==> src/rtl/mul_booth_seq.sv <==
// Iterative radix-4 Booth multiplier with start/done handshake and flush.
// One Booth digit is retired per cycle; signed or unsigned mode is chosen per operation.
module mul_booth_seq #(
    parameter int WIDTH = 32
) (
    input  logic                 clk,
    input  logic                 rst,
    input  logic                 flush,
    input  logic                 start,
    input  logic                 signed_op,
    input  logic [WIDTH-1:0]     a,
    input  logic [WIDTH-1:0]     b,
    output logic                 busy,
    output logic                 done,
    output logic [2*WIDTH-1:0]   z
);

    localparam int EW   = WIDTH + 2;
    localparam int HW   = WIDTH + 3;
    localparam int ITER = WIDTH / 2 + 1;
    localparam int CW   = $clog2(ITER + 1);

    typedef enum logic [1:0] {IDLE, RUN, DONE} state_t;

    state_t                state, state_next;
    logic [CW-1:0]         cnt;
    logic signed [EW-1:0]  mcand;
    logic signed [HW-1:0]  hi;
    logic [EW-1:0]         lo;
    logic                  prev;

    logic                  load, step, last, finish;
    logic signed [HW-1:0]  sum, hi_next;
    logic [EW-1:0]         lo_next;
    logic [2*WIDTH-1:0]    product;

    function automatic logic signed [EW-1:0] ext(input logic [WIDTH-1:0] x, input logic s);
        return {{2{s & x[WIDTH-1]}}, x};
    endfunction

    // Partial product for one Booth window {b[2i+1], b[2i], b[2i-1]}.
    function automatic logic signed [HW-1:0] booth_pp(input logic [2:0] win,
                                                      input logic signed [EW-1:0] m);
        logic signed [HW-1:0] m1, m2;
        m1 = {m[EW-1], m};
        m2 = {m, 1'b0};
        case (win)
            3'b001, 3'b010: return m1;
            3'b011:         return m2;
            3'b100:         return -m2;
            3'b101, 3'b110: return -m1;
            default:        return '0;
        endcase
    endfunction

    always_comb begin
        sum     = hi + booth_pp({lo[1:0], prev}, mcand);
        hi_next = sum >>> 2;
        lo_next = {sum[1:0], lo[EW-1:2]};
        product = {hi_next[WIDTH-3:0], lo_next};
    end

    always_comb begin
        state_next = state;
        load       = 1'b0;
        step       = 1'b0;
        finish     = 1'b0;
        last       = (cnt == CW'(ITER - 1));
        case (state)
            IDLE: if (start) begin
                load       = 1'b1;
                state_next = RUN;
            end
            RUN: begin
                step = 1'b1;
                if (last) begin
                    state_next = DONE;
                    finish     = 1'b1;
                end
            end
            DONE:    state_next = IDLE;
            default: state_next = IDLE;
        endcase
        // Cancellation wins over everything but reset and keeps z untouched.
        if (flush) begin
            state_next = IDLE;
            load       = 1'b0;
            step       = 1'b0;
            finish     = 1'b0;
        end
    end

    always_ff @(posedge clk) begin
        if (rst) begin
            state <= IDLE;
            cnt   <= '0;
            busy  <= 1'b0;
            done  <= 1'b0;
            z     <= '0;
        end else begin
            state <= state_next;
            busy  <= (state_next != IDLE);
            done  <= (state_next == DONE);
            if (load)
                cnt <= '0;
            else if (step)
                cnt <= cnt + 1'b1;
            if (finish)
                z <= product;
        end
    end

    // Datapath registers carry no reset; they are reloaded on every accepted start.
    always_ff @(posedge clk) begin
        if (load) begin
            mcand <= ext(a, signed_op);
            hi    <= '0;
            lo    <= ext(b, signed_op);
            prev  <= 1'b0;
        end else if (step) begin
            hi    <= hi_next;
            lo    <= lo_next;
            prev  <= lo[1];
        end
    end

endmodule
==> config.mk <==
export PLATFORM = asap7
export DESIGN_NAME = mul_booth_seq
export DESIGN_NICKNAME = d
export VERILOG_FILES = /design/src/rtl/mul_booth_seq.sv
export SDC_FILE = /design/constraint.sdc
export NUM_CORES = 1
export LEC_CHECK = 0
export ABC_AREA = 1
export BUFFER_PORTS_ARGS = -buffer_cell BUFx2_ASAP7_75t_R
export CORE_MARGIN = 1.2
export CORE_UTILIZATION = 31
export CORNER = BC
export DETAILED_ROUTE_END_ITERATION = 6
export SYNTH_ARGS = -nofsm -noshare
export SYNTH_HDL_FRONTEND = slang
export SYNTH_SLANG_ARGS = --single-unit
==> constraint.sdc <==
# times in ps, capacitances in fF
create_clock -name clk -period 390 [get_ports clk]
set_input_delay 0 -clock clk [delete_from_list [all_inputs] [get_ports clk]]
set_output_delay 0 -clock clk [all_outputs]
set_load 2 [all_outputs]
Word-level counts from Yosys, hierarchy flattened --
Cells that the tools add are included. Widths: inputs -> output; s select.
Word-level totals: logic and storage cells 45, ROM bits 0, memory bits (writable) 0, input port bits 69, output and inout bits 66, memories 0, bits in registers 174, latch bits 0
Cells by class: div/mod/pow operators 0, bitwise gates (word level) 2, equality and inequality tests 9, reduce and logical (&&, ||, !) cells 6, $lt $le $gt $ge 0, muxes and demuxes 15, shift operators 0, $mul 0, $add $sub $neg 4
Operators with widths (number):
- $pmux 35 s4 | 1
- $mux 34 | 2
- $add 33x35->35 | 1
- $neg 33->35 | 1
- $neg 34->35 | 1
- $eq 3x3->1 const B | 3
- $mux 1 | 8
- $eq 3x2->1 const B | 2
- $mux 2 | 3
- $reduce_or 2->1 | 3
- $add 5x1->5 const B | 1
- $eq 5x5->1 const B | 1
- $pmux 2 s2 | 1
- $reduce_bool 2->1 | 2
- $eq 3x1->1 const B | 1
- $and 1x1->1 | 2
- $eq 2x1->1 const B | 1
- $eq 2x2->1 const B | 1
- $logic_not 2->1 | 1

Logic depth before layout (Yosys ltp) --
Gate-level depths: netlist of run 1.
depth in word-level cells 6, depth in mapped cells 21

Worst setup path before layout of run 1 --
OpenSTA, ideal clock, no wires.
path kind reg-to-reg, start point register lo[0], end point register z[58], setup slack 31.6 ps, path buffers 1, arrival 343.7 ps, setup time 14.7 ps, required time 375.3 ps, stages on the path, launching flop included 18, cell sequence DFFHQNx1 > NOR2x1 > NOR2x1 > NAND2x1 > INVx3 > BUFx3 > NAND2x1 > NAND2x1 > FAx1 > AOI21x1 > OAI21x1 > OAI21x1 > NAND2x1 > AOI21x1 > OAI21x1 > OA21x2 > XNOR2x2 > AOI21x1
Between the ends: cells in the longest elaborated chain, start to end 4, elaborated cells on any way between the ends 10
RTL lines:
- start, declared | line 29 | logic [EW-1:0] lo;
- start signal, assigned | line 118 | lo <= ext(b, signed_op);
- start signal, assigned | line 122 | lo <= lo_next;
- $eq 3x3->1, or another cell as far along | line 47 | case (win)
- $reduce_or 2->1 | line 47
- $pmux 35 s4 (*) | line 47
- $add 33x35->35 (*) | line 57 | sum = hi + booth_pp({lo[1:0], prev}, mcand);
- end signal, assigned | line 109 | z <= product;
- end, declared | line 15 | output logic [2*WIDTH-1:0] z
Mark *: on every way between the ends. The rest lies on a longest branch, timed or not. A chain may end at the register's enable or synchronous reset.

Worst setup path after layout of run 1 --
start point register mcand[0], end point register hi[30]
Between the ends: cells in the longest elaborated chain, start to end 3, elaborated cells on any way between the ends 4
RTL lines:
- start, declared | line 27 | logic signed [EW-1:0] mcand;
- start signal, assigned | line 116 | mcand <= ext(a, signed_op);
- $neg 34->35 or $neg 33->35 (tied branches) | line 50, 51
- $pmux 35 s4 (*) | line 47
- $add 33x35->35 (*) | line 57
- end signal, assigned | line 121 | hi <= hi_next;
- end, declared | line 28 | logic signed [HW-1:0] hi;
Marks and branches as above.

==> results of run 1 <==
-- routing by layer --
| metal | global-route usage [%] | part of all wire [%] | up-vias |
|---|---|---|---|
| M1 | - | - | 5792 |
| M2 | 17.69 | 44 | 7565 |
| M3 | 14.16 | 47 | 500 |
| M4 | 1.364 | 5.7 | 121 |
| M5 | 1.999 | 3.2 | 0 |
| M6 | 0 | 0 | 0 |
| M7 | 0 | 0 | - |
-- logic make-up (layout without fill, tap and decap cells) --
group	count (synthesis)	after routing	synth area share, %
DFF	173	173	27.87
xor gates and xnor gates	83	83	7.361
adders and majority gates	7	7	0.5476
and+or+nand+nor	437	437	23.83
AOI/OAI and AO/OA	525	525	31.39
buffers and inverters	319	709	9.004
-- worst paths after layout --
| check | from | end | slack (ps) | depth (start not counted) |
|---|---|---|---|---|
| setup / recovery | mcand[0] | hi[30] | 14 | 20 |
| hold / removal | rst | z[12] | 2 | 4 |
| setup reg to reg | mcand[0] | hi[30] | 14 | 20 |
| hold reg to reg | z[33] | z[33] | 36 | 1 |
-- per-stage QoR --
step / utilization [%] / area, um2 / total power, W
finish: 38.93 / 222.8 / 0.003254
global route: 38.93 / 222.8 / 0.003360
CTS: 38.93 / 222.8 / 0.003266
detailed placement: 33.87 / 193.8 / 0.002328
global placement: 33.87 / 193.8 / 0.002318
floorplan: - / 181.0 / 0.002169
-- power breakdown --
| group | internal, W | leakage (nW) | switching [W] |
|---|---|---|---|
| clock | 0.000498 | 7.83 | 0.000363 |
| combinational | 0.000643 | 108 | 0.000876 |
| sequential | 0.000792 | 27.9 | 0.0000818 |
| total | 0.00193 | 144 | 0.00132 |
-- Yosys cell counts, types with 6 or more instances --
master and n:
OR2x2 7, MAJx2 6, OAI22x1 30, AOI21x1 114
XOR2x2 67, NOR2x1 121, AO22x1 21, OA21x2 81
NAND3x1 35, BUFx2 61, XNOR2x2 15, NAND2x1 157
BUFx3 6, OAI21x1 98, DFFHQNx1 173, AND2x2 31
AO21x1 160, NAND2x2 12, INVx2 7, NOR2x2 9
INVx1 242, NOR3x1 11, AO32x1 12, AND3x1 47
AOI22x1 9
-- what timing repair did --
action | CTS | global route
hold endpoints to repair | 76 | 0
setup buffers | 0 | 0
hold buffers | 263 | 0
-- registers in the layout, summed over array words and instances (netlist names) --
name   count
z         64
state      1
mcand     33
cnt        5
hi        33
busy       1
done       1
lo        34
prev       1
-- final cells by class --
type / instances / area, um2
fillers: 2813 / 349.4
multi-input cells: 1052 / 114.3
flip-flops and latches: 173 / 50.45
repair buffers: 427 / 32.03
inverters: 250 / 11.07
clock buffers: 19 / 6.182
well taps: 176 / 5.132
clock inverters: 13 / 3.645
-- worst max-delay path, cell delays in order, from the launching register on --
cell      delay (ps)
DFFHQNx1          52
NAND2x2           20
NOR2x2            21
NAND2x2           24
NOR2x2            20
NAND2x2           22
NOR3x2            21
XOR2x2            35
NOR2x2            10
NOR2x2            13
NAND2x2           10
NAND2x2           15
INVx2              9
NOR2x2            11
NAND2x2            9
NOR2x1             9
NOR2x1             9
NAND2x1            9
NOR2x1            11
AND2x2            18
OAI21x1            8
==> results.yml, run 1 <==
drt:
  num_vias: 13978
  ant_nets: 0
  drtIter0Drc: 138
  m3_length_um: 1956
  wl_per_cell_um: 1.990
  first_pass_iters: 3
  postRouteWirelength_um: 4199
  wl_m2_um: 1865
  vias_per_cell: 6.625
  m4_length_um: 241
  drc: 0
sta:
  rsz0062_at_grt: "no"
  fin_skew_ps: 6.681
  fin_crit_ps: 375.8
  hold_violations: 0
  tightest_slew_ps: 214.2
  slew_violations: 0
  setup_ws_ps: 14.22
  fmax_mhz: 2661
  slew_headroom_pct: 33.06
  setup_tns_ps: 0
  whs_ps: 1.659
  setup-violations-final: 0
  finalCritPeriodShare_pct: 96.35
final_layout:
  final_nets: 1991
  stdcell_count: 2110
  diodes: 0
  final_common_cell: "BUFx2"
  drive_gt1_share_pct: 36.04
  mostFrequentLayoutCells: "397 x BUFx2, 242 x INVx1, 173 x DFFHQNx1"
  syn2layout_area_growth_pct: 23.07
yosys:
  synth_area_leaders: "DFFHQNx1 28%, AO21x1 7.7%, NAND2x1 7.6%, AOI21x1 7.3%, OAI21x1 6.3%"
  synth_top_cell_area_share_pct: 27.87
  synthDistinctLibCells: 36
  synth_top_area_cell: "DFFHQNx1"
  ys_seq_area_share_pct: 27.87
  syn_inst: 1544
  syn_nets: 1614
  ys_ff_latch: 173
  synthFlopType: "DFFHQNx1"
  yosysWarningCount: 1
  async_flop_share_pct: 0
  avgSynthCellArea_um2: 0.1173
  synth_area_um2: 181.0
clock_tree:
  htree_num_levels: 4
  cts_resized: 0
  clkTransAtPathRegs_ps: 17
  cts_buffer_depth: 2
  clk_latency_ps: 63
  numClockSinks: 173
  root_buffer: "BUFx8"
  cts_tree: "done"
  cts_buffers: 17
die:
  die_w_um: 26.57
  fp.coreArea_um2: 572.2
  dieArea_um2: 705.8
  rows: 88
  start_util_pct: 31.64
  die_h_um: 26.57
  ios: 135
setup_path:
  cp-start-kind: "register"
  cp.arrival_ps: 426
  critPathCaptureType: "register"
  crit_fanout: 6
  worstSetupPathType: "register to register"
  crit_required_ps: 440
global_routing:
  grt_max_degree: 73
  grt_usage_pct: 7.247
  grt_remaining_overflow: 0
  grt_pass1_vias: 12943
  grt_pass1_wl_um: 6582
power_and_ir_drop:
  p_per_area_nw_per_um2: 14600
  p_leak_nw: 143.6
  irDropWorstVdd_mv: 5.113
placement:
  dp_cells: 1815
  routabilityCongestion: 0.5340
  dp_slack_ps: 16.64
  dp_hpwl_um: 3307
  port_buffers: 134
min_path:
  hold_class: "primary input to register"
job:
  maxCapViolations: 0
status:
  status: "finished, final reports clean"
(Power assumes the default switching activity.)
==> inputs of run 2 (changes only) <==
--- a/config.mk
+++ b/config.mk
@@ -7,10 +7,14 @@
 export LEC_CHECK = 0
 export ABC_AREA = 1
 export BUFFER_PORTS_ARGS = -buffer_cell BUFx2_ASAP7_75t_R
+export CELL_PAD_IN_SITES_DETAIL_PLACEMENT = 0
+export CELL_PAD_IN_SITES_GLOBAL_PLACEMENT = 1
 export CORE_MARGIN = 1.2
-export CORE_UTILIZATION = 31
+export CORE_UTILIZATION = 30
 export CORNER = BC
 export DETAILED_ROUTE_END_ITERATION = 6
+export PLACE_DENSITY_LB_ADDON = 0.1
+export SKIP_CTS_REPAIR_TIMING = 1
 export SYNTH_ARGS = -nofsm -noshare
 export SYNTH_HDL_FRONTEND = slang
 export SYNTH_SLANG_ARGS = --single-unit
==> results.yml, run 2 (synthesis results as in run 1) <==
status:
  status: "finished, violations left"
  violations: "negative hold slack"
clock_tree:
  clkTransAtPathRegs_ps: 13
  cts_buffers: 17
  root_buffer: "BUFx8"
  numClockSinks: 173
  cts_buffer_depth: 2
  htree_num_levels: 4
  clk_latency_ps: 65
  cts_tree: "done"
final_layout:
  final_common_cell: "BUFx2"
  final_nets: 1991
  register_area_um2: 50.45
  top_regs: "z (64), lo (34)"
  multiInputGateArea_um2: 114.4
  fillerInstances: 3167
  largest_reg_flops: 64
  top_register: "z"
  final_util_pct: 37.42
  syn2layout_area_growth_pct: 23.12
  drive_gt1_share_pct: 36.14
  diodes: 0
  mostFrequentLayoutCells: "397 x BUFx2, 241 x INVx1, 173 x DFFHQNx1"
placement:
  routabilityCongestion: 0.5469
  dp_hpwl_um: 3608
  dp_slack_ps: 18.78
  port_buffers: 134
sta:
  hold_violations: 2
  tightest_slew_ps: 183.4
  setup_ws_ps: 17.58
  fmax_mhz: 2685
  setup-violations-final: 0
  finalCritPeriodShare_pct: 95.49
  rsz0062_at_grt: "no"
  slew_violations: 0
  whs_ps: -1.110
  fin_skew_ps: 6.686
  fin_crit_ps: 372.4
  slew_headroom_pct: 42.70
  setup_tns_ps: 0
die:
  die_h_um: 26.97
  start_util_pct: 30.39
  rows: 90
  dieArea_um2: 727.1
  die_w_um: 26.97
  fp.coreArea_um2: 595.7
  ios: 135
global_routing:
  grt_remaining_overflow: 0
  grt_pass1_vias: 12206
  grt_max_degree: 73
  grt_pass1_wl_um: 7018
  grt_usage_pct: 7.826
setup_path:
  worstSetupPathType: "register to register"
  critPathCaptureType: "register"
  path_buf_inv: 2
  crit_fanout: 6
  cp.arrival_ps: 420
  worst-path-stages: 17
  cpMostUsedCell: "NAND2x1"
  reg2regPathDepth: 17
  cp-start-kind: "register"
  cp_cell_sequence: "NAND2x2 -> NOR2x2 -> NAND2x2 -> BUFx3 -> XOR2x2 -> NAND2x1 -> NAND2x1 -> XOR2x2 -> INVx1 -> NAND2x1 -> NOR2x1 -> NAND2x1 -> AOI21x1 -> OAI21x1 -> OA21x2 -> XNOR2x2 -> AOI21x1"
  cp_slowest_cell: "DFFHQNx1"
  max_stage_delay_ps: 43
  crit_required_ps: 438
  crit_family: "simple AND/OR/NAND/NOR gates"
drt:
  ant_nets: 0
  postRouteWirelength_um: 4755
  num_vias: 13994
  vias_per_cell: 6.620
  m4_length_um: 220
  m3_length_um: 2261
  wl_m2_um: 2175
  wl_per_cell_um: 2.249
  first_pass_iters: 4
  drc: 0
  drtIter0Drc: 170
power_and_ir_drop:
  power_frac_comb_pct: 47.1
  p_sw_w: 0.001347
  irDropWorstVdd_mv: 3.612
  p_per_area_nw_per_um2: 14520
  power_frac_seq_pct: 26.9
  p_leak_nw: 143.2
  clockPowerShare_pct: 26.1
  switching_share_pct: 41.61
  internal_power_w: 0.001890
  fin_total_pwr_w: 0.003237
min_path:
  holdPathStages: 4
  hold_class: "primary input to register"
job:
  maxCapViolations: 0
## run 2: changes by cell type in the layout (fill, tap and decap cells not counted), sizes merged
cell     delta
CKINVDC     +1
BUF         -1
## run 2: final timing paths
| check | start | endpoint | slack, ps |
|---|---|---|---|
| max | mcand[0] | z[58] | 18 |
| min | rst | z[4] | -1 |
| max reg2reg | mcand[0] | z[58] | 18 |
| min reg2reg | z[12] | z[12] | 36 |
## run 2: power groups by stage
stage / Sequential [W] / Clock [W] / Combinational [W]
6_report: 0.000870 / 0.000843 / 0.00152
4_1_cts: 0.000871 / 0.000858 / 0.00145
2_1_floorplan: 0.000880 / 0 / 0.00129
5_1_grt: 0.000875 / 0.000879 / 0.00160
3_3_place_gp: 0.000892 / 0 / 0.00145
3_5_place_dp: 0.000891 / 0 / 0.00145
## run 2: worst min-delay path, cell delays in order
cell     delay [ps]
BUFx2            10
BUFx2            33
AO21x1           20
AOI21x1           6
## run 2: final cells by class
cell class	instances	share of cell area [%]
clock inverter	14	1.884
sequential	173	22.63
timing repair buffer	427	14.37
tap	180	2.355
multi-input combinational	1052	51.30
clock buffer	18	2.486
inverter	250	4.971
## run 2: per-layer routing
layer,part of all wire (%),vias up,GRT usage [%]
M1,-,5793,-
M6,0,0,0
M5,2.1,0,1.844
M7,0,-,0
M4,4.6,86,2.425
M2,46,7715,18.88
M3,48,400,15.03
## run 2: metrics by stage
step / hold slack [ps] / cells / instance area [um2]
after detailed placement: 16.39 / 1818 / 193.8
after global routing: 0.1876 / 2114 / 222.9
after floorplan: 2.601 / 1544 / 181.0
after global placement: 16.60 / 1818 / 193.8
final: -1.110 / 2114 / 222.9
after CTS: -57.96 / 1850 / 203.6
==> inputs of run 3 (changes only) <==
--- a/config.mk
+++ b/config.mk
@@ -8,7 +8,7 @@
 export ABC_AREA = 1
 export BUFFER_PORTS_ARGS = -buffer_cell BUFx2_ASAP7_75t_R
 export CELL_PAD_IN_SITES_DETAIL_PLACEMENT = 0
-export CELL_PAD_IN_SITES_GLOBAL_PLACEMENT = 1
+export CELL_PAD_IN_SITES_GLOBAL_PLACEMENT = 2
 export CORE_MARGIN = 1.2
 export CORE_UTILIZATION = 30
 export CORNER = BC
==> results.yml, run 3 (synthesis results as in run 1) <==
final_layout:
  diodes: 0
  fillerInstances: 3185
  syn2layout_area_growth_pct: 25.63
  top_regs: "z (64), lo (34)"
  largest_reg_flops: 64
  mostFrequentLayoutCells: "445 x BUFx2, 240 x INVx1, 167 x DFFHQNx1"
  final_util_pct: 38.18
  stdcell_count: 2179
  drive_gt1_share_pct: 38.82
  final_nets: 2056
  top_register: "z"
  final_common_cell: "BUFx2"
status:
  status: "finished, final reports clean"
clock_tree:
  clk_latency_ps: 75
  numClockSinks: 173
  htree_num_levels: 4
  cts_buffers: 17
  root_buffer: "BUFx8"
  cts_buffer_depth: 2
  clkTransAtPathRegs_ps: 13
  cts_tree: "done"
sta:
  whs_ps: 1.322
  tightest_slew_ps: 181.2
  slew_headroom_pct: 43.37
  hold_violations: 0
  finalCritPeriodShare_pct: 96.57
  fin_crit_ps: 376.6
  fmax_mhz: 2655
  setup-violations-final: 0
  fin_skew_ps: 20.42
  setup_tns_ps: 0
  slew_violations: 0
min_path:
  hold_class: "primary input to register"
global_routing:
  grt_pass1_wl_um: 7089
  grt_remaining_overflow: 0
  grt_pass1_vias: 12147
  grt_usage_pct: 7.937
  grt_max_degree: 73
placement:
  dp_cells: 1820
  dp_hpwl_um: 3706
  port_buffers: 134
  routabilityCongestion: 0.5578
power_and_ir_drop:
  irDropWorstVdd_mv: 3.820
  p_leak_nw: 147.8
  p_per_area_nw_per_um2: 14480
  fin_total_pwr_w: 0.003293
die:
  fp.coreArea_um2: 595.7
  start_util_pct: 30.39
  die_w_um: 26.97
  dieArea_um2: 727.1
  ios: 135
  rows: 90
  die_h_um: 26.97
drt:
  first_pass_iters: 3
  wl_m2_um: 2253
  wl_per_cell_um: 2.238
  drtIter0Drc: 98
  m4_length_um: 227
  m3_length_um: 2298
  postRouteWirelength_um: 4876
  ant_nets: 0
  drc: 0
  vias_per_cell: 6.573
  num_vias: 14323
setup_path:
  critPathCaptureType: "register"
  cp_cell_sequence: "NAND2x1 -> NOR2x1 -> NAND2x2 -> BUFx3 -> XOR2x2 -> NAND2x1 -> NAND2x1 -> XOR2x2 -> INVx1 -> NAND2x1 -> NOR2x1 -> NAND2x1 -> AOI21x1 -> OAI21x1 -> OA21x2 -> XNOR2x2 -> AOI21x1"
  max_stage_delay_ps: 51
  cp.arrival_ps: 423
  path_buf_inv: 2
  crit_required_ps: 437
  cp_slowest_cell: "DFFHQNx2"
  crit_family: "simple AND/OR/NAND/NOR gates"
  worstSetupPathType: "register to register"
  cp-start-kind: "register"
  cpMostUsedCell: "NAND2x1"
  crit_fanout: 5
job:
  maxCapViolations: 0
-- run 3: cell count changes in the layout (fill, tap and decap cells not counted), moves of 2 or more --
cell,previous run,this run
BUFx24,0,2
INVx6,1,3
NAND2x1,157,153
DFFHQNx2,0,6
DFFHQNx1,173,167
BUFx6f,8,6
BUFx3,22,41
BUFx2,397,445
CKINVDCx10,4,1
NAND2x2,12,16
INVx5,0,2
-- run 3: worst reg2reg max path, stage delays in order (launching register included) --
cell and delay (ps):
DFFHQNx2 51, NAND2x1 19, NOR2x1 14, NAND2x2 18, BUFx3 17, XOR2x2 26, NAND2x1 8, NAND2x1 18
XOR2x2 31, INVx1 10, NAND2x1 17, NOR2x1 13, NAND2x1 16, AOI21x1 14, OAI21x1 19, OA21x2 22
XNOR2x2 27, AOI21x1 9
-- run 3: layout make-up --
| cell class | instances | area (um2) | share of cell area, % |
|---|---|---|---|
| multi-input combinational | 1052 | 114.6 | 50.41 |
| sequential | 173 | 50.53 | 22.22 |
| timing repair buffer | 492 | 36.90 | 16.23 |
| inverter | 250 | 11.10 | 4.879 |
| clock buffer | 20 | 6.299 | 2.769 |
| tap | 180 | 5.249 | 2.308 |
| clock inverter | 12 | 2.712 | 1.192 |
-- run 3: per-stage QoR --
stage          setup slack (ps)  cell area [um2]
2_1_floorplan             31.61            181.0
3_3_place_gp              20.81            193.9
3_5_place_dp              19.15            193.9
4_1_cts                   14.75            202.9
5_1_grt                  -1.357            227.4
6_report                  13.38            227.4
-- run 3: metal layers --
metal / up-vias / track usage [%] / part of all wire (%)
M1: 5923 / - / -
M2: 7912 / 19.63 / 46
M3: 407 / 14.87 / 47
M4: 81 / 2.456 / 4.7
M5: 0 / 1.822 / 2.0
M6: 0 / 0 / 0
M7: - / 0 / 0
-- run 3: path summary, 6_finish.rpt --
check	from	endpoint	slack (ps)	cells after the start
max reg2reg	mcand[6]	z[58]	13	17
min reg2reg	lo[1]	prev	36	1
max	mcand[6]	z[58]	13	17
min	rst	z[38]	1	5
-- run 3: power by group --
part | leakage, nW | internal [W] | total, W | switching [W]
Clock | 7.73 | 0.000506 | 0.000868 | 0.000362
Combinational | 112 | 0.000659 | 0.00155 | 0.000891
Sequential | 28.1 | 0.000793 | 0.000874 | 0.0000809
Total | 148 | 0.00196 | 0.00329 | 0.00133
